### src/rtl/inst_axi_bridge_pkg.sv
// Shared constants for the instruction-side AXI read bridge: FSM encodings,
// AXI code points and the bus word width.
package inst_axi_bridge_pkg;

    localparam int SINGLE_WORD = 32;

    localparam logic [1:0] S_IDLE = 2'd0;
    localparam logic [1:0] S_AR   = 2'd1;
    localparam logic [1:0] S_R    = 2'd2;
    localparam logic [1:0] S_RESP = 2'd3;

    localparam logic [1:0] AXI_BURST_INCR = 2'b01;
    localparam logic [2:0] AXI_SIZE_4B    = 3'b010;
    localparam logic [1:0] AXI_RESP_OKAY  = 2'b00;

endpackage

### src/rtl/inst_axi_bridge_line_assembler.sv
// Collects the R-channel beats of one burst into a fetch line and accumulates
// the bus-error flag (bad rresp or rlast on the wrong beat).
module inst_axi_bridge_line_assembler
    import inst_axi_bridge_pkg::*;
#(
    parameter int WORDS = 4
) (
    input  logic                         clk,
    input  logic                         rst,
    input  logic                         clear,
    input  logic                         beat,
    input  logic                         last,
    input  logic [SINGLE_WORD-1:0]       rdata,
    input  logic [1:0]                   rresp,
    output logic [SINGLE_WORD*WORDS-1:0] line,
    output logic                         err
);

    localparam int CW = $clog2(WORDS);

    logic [CW-1:0]    cnt;
    logic [WORDS-1:0] slot_we;

    always_comb begin
        slot_we = '0;
        for (int i = 0; i < WORDS; i++) begin
            slot_we[i] = beat && (cnt == CW'(i));
        end
    end

    // NOTE: the line register has an explicit reset because the fetch side may
    // observe inst_rdata at any time; it is not cleared between requests.
    always_ff @(posedge clk or negedge rst) begin
        if (!rst) begin
            line <= '0;
        end else begin
            for (int i = 0; i < WORDS; i++) begin
                if (slot_we[i]) line[i*SINGLE_WORD +: SINGLE_WORD] <= rdata;
            end
        end
    end

    // The counter wraps, so an over-long burst still lands somewhere in the line
    // and is flagged by the rlast position check.
    always_ff @(posedge clk or negedge rst) begin
        if (!rst) begin
            cnt <= '0;
            err <= 1'b0;
        end else if (clear) begin
            cnt <= '0;
            err <= 1'b0;
        end else if (beat) begin
            cnt <= cnt + 1'b1;
            err <= err || (rresp != AXI_RESP_OKAY) || (last && (cnt != CW'(WORDS - 1)));
        end
    end

endmodule

### src/rtl/inst_axi_bridge.sv
// Instruction fetch bridge: one line request at a time becomes a single AXI
// INCR read burst; cancelled requests drain their burst without a response.
module inst_axi_bridge
    import inst_axi_bridge_pkg::*;
#(
    parameter int         WORDS  = 4,
    parameter logic [3:0] AXI_ID = 4'd0
) (
    input  logic                         clk,
    input  logic                         rst,
    input  logic                         inst_req,
    input  logic [31:0]                  inst_addr,
    input  logic                         inst_cancel,
    output logic                         inst_addr_ok,
    output logic                         inst_data_ok,
    output logic [SINGLE_WORD*WORDS-1:0] inst_rdata,
    output logic                         inst_bus_err,
    output logic [3:0]                   arid,
    output logic [31:0]                  araddr,
    output logic [7:0]                   arlen,
    output logic [2:0]                   arsize,
    output logic [1:0]                   arburst,
    output logic                         arvalid,
    input  logic                         arready,
    input  logic [3:0]                   rid,
    input  logic [31:0]                  rdata,
    input  logic [1:0]                   rresp,
    input  logic                         rlast,
    input  logic                         rvalid,
    output logic                         rready
);

    localparam logic [31:0] LINE_MASK = 32'(WORDS * 4 - 1);

    logic [1:0] state;
    logic       drop;
    logic       accept;
    logic       beat;
    logic       err;
    logic       unused_rid;

    assign unused_rid = ^rid;

    assign arid    = AXI_ID;
    assign arlen   = 8'(WORDS - 1);
    assign arsize  = AXI_SIZE_4B;
    assign arburst = AXI_BURST_INCR;

    assign accept       = (state == S_IDLE) && inst_req;
    assign beat         = (state == S_R) && rvalid;
    assign inst_addr_ok = accept;
    assign arvalid      = (state == S_AR);
    assign rready       = (state == S_R);
    assign inst_data_ok = (state == S_RESP);
    assign inst_bus_err = (state == S_RESP) && err;

    // A cancel arriving with the rlast beat must already count as a drop.
    always_ff @(posedge clk or negedge rst) begin
        if (!rst) begin
            state  <= S_IDLE;
            drop   <= 1'b0;
            araddr <= '0;
        end else begin
            case (state)
                S_IDLE: if (inst_req) begin
                    araddr <= inst_addr & ~LINE_MASK;
                    drop   <= 1'b0;
                    state  <= S_AR;
                end
                S_AR: begin
                    if (inst_cancel) drop <= 1'b1;
                    if (arready) state <= S_R;
                end
                S_R: begin
                    if (inst_cancel) drop <= 1'b1;
                    if (rvalid && rlast) state <= (drop || inst_cancel) ? S_IDLE : S_RESP;
                end
                default: state <= S_IDLE;
            endcase
        end
    end

    inst_axi_bridge_line_assembler #(.WORDS(WORDS)) u_line (
        .clk   (clk),
        .rst   (rst),
        .clear (accept),
        .beat  (beat),
        .last  (rlast),
        .rdata (rdata),
        .rresp (rresp),
        .line  (inst_rdata),
        .err   (err)
    );

endmodule

### config.mk
export PLATFORM = asap7
export DESIGN_NAME = inst_axi_bridge
export DESIGN_NICKNAME = d
export VERILOG_FILES = /design/src/rtl/inst_axi_bridge_pkg.sv /design/src/rtl/inst_axi_bridge_line_assembler.sv /design/src/rtl/inst_axi_bridge.sv
export SDC_FILE = /design/constraint.sdc
export NUM_CORES = 1
export LEC_CHECK = 0
export BUFFER_PORTS_ARGS = -buffer_cell BUFx2_ASAP7_75t_R
export CORE_UTILIZATION = 41
export CORNER = TC
export CTS_CLUSTER_DIAMETER = 5
export DETAILED_ROUTE_END_ITERATION = 8
export PLACE_DENSITY = 0.67
export REMOVE_ABC_BUFFERS = 1
export SYNTH_ARGS = -nofsm -noshare
export SYNTH_HDL_FRONTEND = slang
export SYNTH_SLANG_ARGS = --single-unit
export TNS_END_PERCENT = 1
### constraint.sdc
# times in ps, capacitances in fF
create_clock -name clk -period 240 [get_ports clk]
set_input_delay 12 -clock clk [delete_from_list [all_inputs] [get_ports clk]]
set_output_delay 12 -clock clk [all_outputs]
set_load 5 [all_outputs]
; After elaboration in Yosys (flattened, before gate mapping)
; Index checks and enable logic that the tools add are counted.
[word_totals]
elab_cells = 54
mem_count = 0
latchBits = 0
output_inout_bits = 182
ramBits = 0
rom_bits = 0
inputBits = 77
register_bits = 162
[op_classes]
n_mul = 0
mux = 12
n_eq_ne = 11
bitwise_logic = 0
reduce_logical = 21
n_shift = 0
div_mod_pow = 0
magnitude_cmp = 0
n_addsub = 1
[op_table]
columns = operator, n
row1 = $mux 2, 6
row2 = $logic_and 1x1->1, 9
row3 = $eq 2x2->1 const B, 4
row4 = $ne 2x1->1 const B, 3
row5 = $pmux 2 s3, 1
row6 = $reduce_and 3->1, 2
row7 = $reduce_bool 2->1, 3
row8 = $eq 2x1->1 const B, 2
row9 = $logic_not 2->1, 2
row10 = $mux 1, 4
row11 = $ne 2x2->1 const B, 2
row12 = $logic_or 1x1->1, 3
row13 = $add 2x1->2 const B, 1
row14 = $pmux 1 s2, 1
row15 = $reduce_and 2->1, 1
row16 = $reduce_or 2->1, 1

; Depth between registers and ports, before layout
; Gate-level depths: netlist (run 1).
[depth]
depth_word = 5
ltp_mapped = 7
ltp_nobuf = 4

; Cells and area by module
; A second synthesis (run 1) with hierarchy kept.
[unflattened]
cells_unflattened = 743
area_unflattened_um2 = 108.490
[by_module_without_submodules]
columns = module, cells_each, seq_area_each_um2, instances, area_each_um2
row1 = inst_axi_bridge_line_assembler, 577, 49.659, 1, 85.730
row2 = inst_axi_bridge, 166, 11.751, 1, 22.759

; Least setup slack after synthesis (run 1)
; No wires, ideal clock.
[synth_timing]
path_kind = register -> register
startpoint = reg state[0]
endpoint = reg u_line.line[100]
stages_incl_launch_ff = 7
period_less_slack_ps = 228.3
required_ps = 221.2
setup_ps = 18.8
n_path_buf = 2
arrival_time_ps = 209.5
path_slack_ps = 11.7
cell_sequence = DFFASRHQNx1 > NAND2x1 > OR4x1 > BUFx3 > BUFx6f > NAND2x1 > OA21x2
[synth_via]
elab_chain_len = 3
[synth_rtl]
columns = element, line
row1 = start: declaration, inst_axi_bridge.sv:35  ; logic [1:0] state;
row2 = start signal: assignment, inst_axi_bridge.sv:76  ; if (rvalid && rlast) state <= (drop || inst_cancel) ? S_IDLE : S_RESP;
row3 = $eq 2x2->1, inst_axi_bridge.sv:50  ; assign beat = (state == S_R) && rvalid;
row4 = $logic_and 1x1->1, inst_axi_bridge.sv:50
row5 = $logic_and 1x1->1, inst_axi_bridge_line_assembler.sv:27  ; slot_we[i] = beat && (cnt == CW'(i));
row6 = end signal: indexed assignment, inst_axi_bridge_line_assembler.sv:38  ; if (slot_we[i]) line[i*SINGLE_WORD +: SINGLE_WORD] <= rdata;
row7 = end: declaration, inst_axi_bridge_line_assembler.sv:15  ; output logic [SINGLE_WORD*WORDS-1:0] line,
; No other way between the ends.
; A chain may end at the register's enable or synchronous reset.

; Worst setup path after layout (run 1)
[layout_timing]
startpoint = reg state[0]
endpoint = out inst_bus_err
[layout_via]
elab_chain_len = 2
[layout_rtl]
columns = element, line
row1 = $eq 2x2->1, inst_axi_bridge.sv:55  ; assign inst_bus_err = (state == S_RESP) && err;
row2 = $logic_and 1x1->1, inst_axi_bridge.sv:55
row3 = end: declaration, inst_axi_bridge.sv:17  ; output logic inst_bus_err,
; No other way between the ends.

==> flow_summary.yaml, run 1 <==
finish:
  layout_common_cells: "BUFx2, TIEHIx1, DFFASRHQNx1"
  final_cells: 1493
  fin_nets: 1440
  syn_to_final_growth_pct: 46.1
  utilization: 0.607
  final_area_um2: 156
  diodes: 0
  layout-drive-gt1-share: 0.439
  layout_commonest_cell: "BUFx2"
critical_path:
  path_class: "reg2out"
  r2r_cells: 6
  crit_required_ps: 228
  critPathMaxFanout: 6
  crit_path_start_kind: "flip-flop"
  r2r_setup_slack_ps: -31
  cp-end-kind: "primary output"
  critical_path_arrival_ps: 260
  timing.rr.start: "state[0]$_DFFE_PN0P_"
  timing.rr.end: "u_line.line[54]$_DFFE_PN0P_"
logic_synthesis:
  seq_area_frac_synth: 0.576
  synth_flop_cell: "DFFASRHQNx1"
  syn_inst: 724
  avgSynthCellArea_um2: 0.147
  ys_ff_latch: 162
  synth_area_um2: 107
  async_reset_ff_frac: 1.00
  ys_types: 24
  synth_warnings: 1
routing:
  drt-m2-wl_um: 927
  drc: 0
  initialDrtViolationCount: 182
  wl_m4_um: 390
  first_pass_iters: 4
  wl_um: 2670
  drt-vias-per-instance: 5.73
  m3WireLength_um: 1250
  wl_per_cell_um: 1.78
  ant_nets: 0
  via_count: 8554
placed_design:
  dp_hpwl_um: 1680
  placed_cell_area_um2: 131
  dp_cells: 1219
  io_buffers: 229
  globalplace.congestion: 0.540
clock_network:
  clk_pin_slew_ps: 18
  cts_made_buffers: 17
  insertion_delay_ps: 85
  cts_tree: "built"
  htreeDepth: 4
  clockBufferDepth: 2
  cts_root_buf: "BUFx4"
  clock-sinks: 162
global_routing:
  grt_first_pass_wirelength_um: 4210
  grt_pass1_vias: 8259
  grt.overflow.total: 0
  grt_max_degree: 50
  globalRouteTotalUtil: 0.0996
timing:
  relSlewSlack: 0.657
  fin_crit_ps: 272
  finalSetupViolCount: 131
  fmax_mhz: 3670
  rsz0062_at_grt: "yes"
  worstMarginPinSlew_ps: 110
  fin_tns_setup_ps: -1624
  min_period_over_period: 1.13
  finalHoldViolCount: 0
  clock_skew_ps: 6.39
  finalHoldWorstSlack_ps: 3.13
  fin_ws_ps: -32.3
  slew_violations: 0
floorplan:
  initial_core_util: 0.416
  rows: 59
  io_pins: 259
  die_width_um: 18.1
  die_area_um2: 328
  core_area_um2: 256
  fp.dieH_um: 18.1
power_and_ir_drop:
  ir_drop_mv: 11.6
  p_per_area_nw_per_um2: 28200
  power.leakage_uw: 0.119
job:
  maxCapViolCount: 0
outcome:
  violations: "setup timing"
  status: "finished with violations"
min_path:
  hold_path.class: "in2async"
==> power breakdown <==
| group | switching, uW | internal [uW] | leakage, uW |
|---|---|---|---|
| sequential | 262 | 1310 | 0.0305 |
| clock | 318 | 336 | 0.00661 |
| combinational | 1220 | 950 | 0.0823 |
| total | 1800 | 2590 | 0.119 |
==> state kept, by name, indices dropped and copies added, names as in the netlist <==
signal	count
araddr	28
state	2
u_line.cnt	2
drop	1
u_line.line	128
u_line.err	1
==> critical path, cell delays in order, from the launching register on <==
cell	delay [ps]
DFFASRHQNx1	66
BUFx6f	26
BUFx12f	18
OR3x1	28
INVx1	11
BUFx3	24
==> how the worst max path moves through the flow <==
stage / start / endpoint / slack (ps)
2_1_floorplan: state[0]$_DFFE_PN0P_ / u_line.line[32]$_DFFE_PN0P_ / -201
3_3_place_gp: state[1]$_DFFE_PN0P_ / u_line.line[124]$_DFFE_PN0P_ / 5
3_5_place_dp: state[1]$_DFFE_PN0P_ / u_line.line[106]$_DFFE_PN0P_ / 2
4_1_cts: state[0]$_DFFE_PN0P_ / inst_bus_err / -33
5_1_grt: state[0]$_DFFE_PN0P_ / inst_bus_err / -39
6_report: state[0]$_DFFE_PN0P_ / inst_bus_err / -32
==> synth_stat cells (all sizes together) (2+ instances only) <==
cell,count,share of area
AND3,2,0.0016
INV,161,0.066
OR4,2,0.0019
DFFASRHQN,162,0.58
AND5,3,0.0066
NAND2,66,0.054
AO21,97,0.080
OR3,2,0.0016
OA21,65,0.062
AOI21,2,0.0022
NOR2,97,0.080
BUF,58,0.062
==> through the flow <==
| stage | power (uW) | setup slack [ps] |
|---|---|---|
| 3_3_place_gp | 3550 | 5.21 |
| 3_5_place_dp | 3560 | 2.46 |
| 6_report | 4400 | -32.3 |
| 4_1_cts | 4380 | -32.7 |
| 5_1_grt | 4530 | -39.4 |
| 2_1_floorplan | 2990 | -201 |
==> area by class of cell <==
class / count / area [um2]
clock buffer: 20 / 3.69
clock inverter: 11 / 1.01
fill: 1280 / 101
inverter: 161 / 7.07
multi-input combinational: 341 / 31.6
sequential: 162 / 61.4
tap: 118 / 3.44
tie: 183 / 8.00
timing repair buffer: 497 / 39.4
==> repair_timing <==
| item | CTS | global route |
|---|---|---|
| pin swaps | 3 | 1 |
| hold endpoints to repair | 324 | 2 |
| endpoints found under the setup margin | 30 | 135 |
| hold buffers | 231 | 2 |
| gates resized for setup | 29 | 3 |
| gates cloned | 2 | 0 |
| setup buffers | 7 | 1 |
==> cells by family (layout without fill, tap and decap cells) <==
kind of cell / count (synthesis) / in the layout / share of synthesized area
AO/OA/AOI/OAI: 166 / 166 / 0.146
flip-flops: 162 / 162 / 0.576
XOR/XNOR: 1 / 1 / 0.00150
AND/OR/NAND/NOR: 174 / 174 / 0.147
other: 2 / 183 / 0.000821
buffers and inverters: 219 / 689 / 0.128
==> layer usage <==
layer,GRT usage,vias to the layer above,share of wire
M7,0,-,0
M6,0,0,0
M5,0.0279,0,0.036
M4,0.0533,128,0.15
M3,0.196,648,0.47
M2,0.215,4536,0.35
M1,-,3242,-
No activity file was read; power rests on OpenSTA's default activity.
==> run 2: changes to the inputs <==
- TNS_END_PERCENT: 1 -> 10
==> run 2 against run 1 <==
  * The run still ends with setup timing unresolved
  * Sequential power is essentially flat
  * Combinational power up 2%
  * Sequential share of layout area is 0.34 points lower
  * Critical endpoint unchanged
  * Highest routed layer unchanged
==> flow_summary.yaml, run 2 (synthesized netlist as in run 1, its figures left out) <==
outcome:
  status: "finished with violations"
  violations: "setup timing"
routing:
  initialDrtViolationCount: 209
  ant_nets: 0
  wl_um: 2710
  via_count: 8644
  first_pass_iters: 4
  drc: 0
  drt-vias-per-instance: 5.75
  wl_per_cell_um: 1.81
placed_design:
  placed_cell_area_um2: 131
  dp_cells: 1219
  io_buffers: 229
  dp_hpwl_um: 1680
  place_ws_ps: 2.46
  globalplace.congestion: 0.540
floorplan:
  io_pins: 259
  rows: 59
  initial_core_util: 0.416
  die_width_um: 18.1
  core_area_um2: 256
  fp.dieH_um: 18.1
  die_area_um2: 328
timing:
  finalSetupViolCount: 134
  fmax_mhz: 3670
  clock_skew_ps: 6.48
  fin_crit_ps: 273
  finalHoldViolCount: 0
  min_period_over_period: 1.14
  finalHoldWorstSlack_ps: 1.33
  slew_violations: 0
  fin_ws_ps: -32.6
  worstMarginPinSlew_ps: 110
  relSlewSlack: 0.656
  rsz0062_at_grt: "yes"
critical_path:
  path_cells: "BUFx6f > BUFx12f > OR3x1 > INVx1 > BUFx3"
  timing.rr.start: "state[0]$_DFFE_PN0P_"
  path_class: "reg2out"
  timing.rr.end: "u_line.line[54]$_DFFE_PN0P_"
  startpoint: "state[0]$_DFFE_PN0P_"
  critPathMaxFanout: 5
  crit_buf_inv: 4
  crit_path_start_kind: "flip-flop"
  critical_path_arrival_ps: 261
  crit_required_ps: 228
  r2r_cells: 6
  critical_path.top_delay_family: "buffers and inverters"
  r2r_setup_slack_ps: -31
  crit_slowest_cell: "DFFASRHQNx1"
  cp-end-kind: "primary output"
  cpPeakStageDelay_ps: 66
finish:
  diodes: 0
  multi_input_area_um2: 31.7
  layout-drive-gt1-share: 0.443
  final_cells: 1503
  largest-register: "u_line.line"
  fillers: 1283
  fin_nets: 1450
  top_regs: "u_line.line x128, araddr x28"
  layout_commonest_cell: "BUFx2"
  layout_common_cells: "BUFx2, TIEHIx1, DFFASRHQNx1"
  final_area_um2: 157
  layout.area.seq_um2: 61.4
  utilization: 0.613
  largest_register_ffs: 128
  syn_to_final_growth_pct: 47.4
clock_network:
  cts_tree: "built"
  clockBufferDepth: 2
  clock-sinks: 162
  cts_made_buffers: 17
  clk_pin_slew_ps: 18
  insertion_delay_ps: 85
  cts_root_buf: "BUFx4"
  htreeDepth: 4
global_routing:
  globalRoutem4Util: 0.0533
  grt_max_degree: 50
  busiest_layer: "M2"
  grt.overflow.total: 0
  use_m2: 0.215
  grt_use_m3: 0.196
  grt_pass1_vias: 8258
  grt_first_pass_wirelength_um: 4210
  globalRouteTotalUtil: 0.0996
min_path:
  hold_path.class: "in2async"
power_and_ir_drop:
  ir_drop_mv: 11.6
  p_per_area_nw_per_um2: 28300
  power.leakage_uw: 0.122
job:
  maxCapViolCount: 0
-- run 2: cell count changes in the layout (fill, tap and decap cells not counted) --
cell	delta
NOR2x1	-1
BUFx6f	+2
BUFx12f	+2
BUFx4f	+1
NOR2x2	+1
AND2x4	+1
BUFx10	-1
AND2x2	-1
BUFx3	+6
-- run 2: repair_timing --
action	CTS	global route
setup endpoints to repair	30	135
setup buffers	7	7
hold buffers	231	3
gates cloned	2	3
pin swaps	3	5
hold endpoints to repair	324	3
resized for setup	29	15
-- run 2: power by group --
| group | internal (uW) | leakage, uW | switching, uW |
|---|---|---|---|
| logic | 978 | 0.0851 | 1230 |
| registers | 1310 | 0.0305 | 263 |
| clock network | 336 | 0.00661 | 318 |
| total | 2620 | 0.122 | 1820 |
-- run 2: worst reg2reg max path, stage delays in order (launching register included) --
cell	delay, ps
DFFASRHQNx1	64
BUFx3	23
NAND2x1	10
OR4x1	46
BUFx10	35
NAND2x1	47
OA21x2	25
-- run 2: routing by layer --
metal	routed length [um]	share of wire
M7	0	0
M6	0	0
M5	98	0.036
M4	391	0.14
M3	1290	0.47
M2	937	0.35
-- run 2: per-stage QoR --
step	power, uW	TNS (ps)
floorplan	2990	-22853
global placement	3550	0
detailed placement	3560	0
CTS	4380	-823
global route	4570	-2621
finish	4440	-1921
-- run 2: how the worst max path moves through the flow --
stage                                         endpoint  depth (start not counted)  slack, ps
final                                     inst_bus_err                          5        -33
after global routing                      inst_bus_err                          5        -39
after CTS                                 inst_bus_err                          5        -33
after detailed placement  u_line.line[106]$_DFFE_PN0P_                          4          2
after global placement    u_line.line[124]$_DFFE_PN0P_                          4          5
after floorplan            u_line.line[32]$_DFFE_PN0P_                          3       -201
-- run 2: cell type report --
class | count | share of cell area
tie | 183 | 0.0510
clock buffer | 20 | 0.0235
inverter | 161 | 0.0450
timing repair buffer | 507 | 0.259
multi-input combinational | 341 | 0.202
tap | 118 | 0.0219
clock inverter | 11 | 0.00641
sequential | 162 | 0.391
==> run 3: changes to the inputs <==
- CORE_UTILIZATION: 41 -> 53
- PLACE_DENSITY: 0.67 -> 0.82
==> run 3 against run 2 <==
  * The run still ends with setup timing unresolved
  * Final cell count is 1.8% lower
  * First-iteration DRC count rose by 15%
  * Sequential cell count unchanged
  * Fmax is 2.6% higher
  * Routed wire length is 3.6% higher
  * Non-clock buffer count decreased by 13
  * Clock power grew 3.7%
  * Global-route usage up 2.7 points
  * Sequential power is essentially flat
  * Largest power group unchanged
  * Highest routed layer unchanged
==> flow_summary.yaml, run 3 (synthesized netlist as in run 1, its figures left out) <==
outcome:
  status: "finished with violations"
  violations: "setup timing"
timing:
  finalHoldViolCount: 0
  fmax_mhz: 3760
  worstMarginPinSlew_ps: 185
  fin_crit_ps: 266
  fin_ws_ps: -25.7
  relSlewSlack: 0.423
  rsz0062_at_grt: "yes"
  min_period_over_period: 1.11
  finalSetupViolCount: 103
  clock_skew_ps: 4.89
  slew_violations: 0
routing:
  via_count: 8936
  drt-vias-per-instance: 6.05
  wl_um: 2810
  wl_m4_um: 383
  first_pass_iters: 4
  initialDrtViolationCount: 241
  ant_nets: 0
  m3WireLength_um: 1430
  drt-m2-wl_um: 887
  drc: 0
  wl_per_cell_um: 1.91
finish:
  largest_register_ffs: 128
  largest-register: "u_line.line"
  utilization: 0.784
  fillers: 813
  fin_nets: 1437
  diodes: 0
  final_area_um2: 156
  syn_to_final_growth_pct: 46.2
  layout-drive-gt1-share: 0.440
  layout_common_cells: "BUFx2, TIEHIx1, DFFASRHQNx1"
  top_regs: "u_line.line x128, araddr x28"
  layout_commonest_cell: "BUFx2"
power_and_ir_drop:
  power_uw: 4500
  swShare: 0.410
  internal_power_uw: 2650
  p_switching_uw: 1850
  seqPwrFrac: 0.352
  p_clk_frac: 0.151
  p_comb_frac: 0.497
  ir_drop_mv: 10.2
  p_per_area_nw_per_um2: 28900
  power.leakage_uw: 0.120
critical_path:
  crit_required_ps: 304
  startpoint: "state[0]$_DFFE_PN0P_"
  setup.worst_path.end: "u_line.line[102]$_DFFE_PN0P_"
  cp-end-kind: "flip-flop"
  critPathMaxFanout: 26
  timing.rr.end: "u_line.line[102]$_DFFE_PN0P_"
  r2r_setup_slack_ps: -26
  critical_path_arrival_ps: 330
  timing.rr.start: "state[0]$_DFFE_PN0P_"
  crit_path_start_kind: "flip-flop"
  r2r_cells: 6
  path_class: "reg2reg"
floorplan:
  io_pins: 259
  rows: 52
  die_area_um2: 262
  initial_core_util: 0.537
  die_width_um: 16.2
  fp.dieH_um: 16.2
  core_area_um2: 199
clock_network:
  htreeDepth: 4
  clockBufferDepth: 2
  cts_tree: "built"
  clock-sinks: 162
  insertion_delay_ps: 83
  cts_made_buffers: 17
  cts_root_buf: "BUFx4"
  clk_pin_slew_ps: 17
min_path:
  hold_path.class: "in2reg"
placed_design:
  globalplace.congestion: 0.582
  place_ws_ps: 0.379
  dp_hpwl_um: 1640
  placed_cell_area_um2: 131
  io_buffers: 229
job:
  maxCapViolCount: 0
global_routing:
  grt_first_pass_wirelength_um: 4300
  globalRouteTotalUtil: 0.127
  grt_pass1_vias: 8533
  grt.overflow.total: 0
  grt_max_degree: 40
[run 3: routing by layer]
| layer | global-route usage | vias up | part of all wire |
|---|---|---|---|
| M7 | 0 | - | 0 |
| M4 | 0.0536 | 148 | 0.14 |
| M5 | 0.0340 | 0 | 0.039 |
| M2 | 0.262 | 4756 | 0.32 |
| M6 | 0 | 0 | 0 |
| M1 | - | 3236 | - |
| M3 | 0.273 | 796 | 0.51 |
[run 3: final cells by class]
cell class,instances,area (um2),share of cell area
Sequential cell,162,61.4,0.394
Inverter,161,7.09,0.0455
Tie cell,183,8.00,0.0514
Multi-Input combinational cell,341,31.9,0.205
Tap cell,104,3.03,0.0195
Clock inverter,10,1.11,0.00711
Clock buffer,21,4.02,0.0258
Timing Repair Buffer,494,39.2,0.252
[run 3: worst min-delay path by stage]
stage	from	endpoint	slack, ps	cells after the start
detailed placement	inst_addr[31]	araddr[31]$_DFFE_PN0P_	37	2
global placement	inst_addr[4]	araddr[4]$_DFFE_PN0P_	37	2
finish	rdata[13]	u_line.line[77]$_DFFE_PN0P_	5	5
floorplan	rst	araddr[10]$_DFFE_PN0P_	-9	0
CTS	rdata[24]	u_line.line[24]$_DFFE_PN0P_	0.00006	5
global route	rdata[25]	u_line.line[25]$_DFFE_PN0P_	1	5
[run 3: critical path, cell delays in order (launching register included)]
cell and delay [ps]:
DFFASRHQNx1 64, BUFx3 23, NAND2x1 10, OR4x2 59, BUFx10 36, NAND2x1 19, OA21x2 23
[run 3: timing repair]
item | in CTS | in global routing
endpoints found under the setup margin | 27 | 154
hold buffers | 229 | 0
cloned | 0 | 3
pin swaps | 0 | 2
endpoints found under the hold margin | 215 | 0
setup buffers | 8 | 2
gates resized for setup | 21 | 33
[run 3: stage by stage]
step	std cells	setup TNS [ps]	hold WS [ps]
floorplan	847	-22853	-9.16
global placement	1203	0	36.5
detailed placement	1203	0	36.7
CTS	1471	-436	0.0000555
global route	1476	-1639	1.32
finish	1476	-1006	4.51
[run 3: power groups by stage]
stage / combinational, uW / clock (uW) / sequential [uW]
finish: 2240 / 679 / 1580
global route: 2310 / 708 / 1600
CTS: 2150 / 680 / 1570
detailed placement: 1970 / 0 / 1590
global placement: 1950 / 0 / 1590
floorplan: 1430 / 0 / 1560
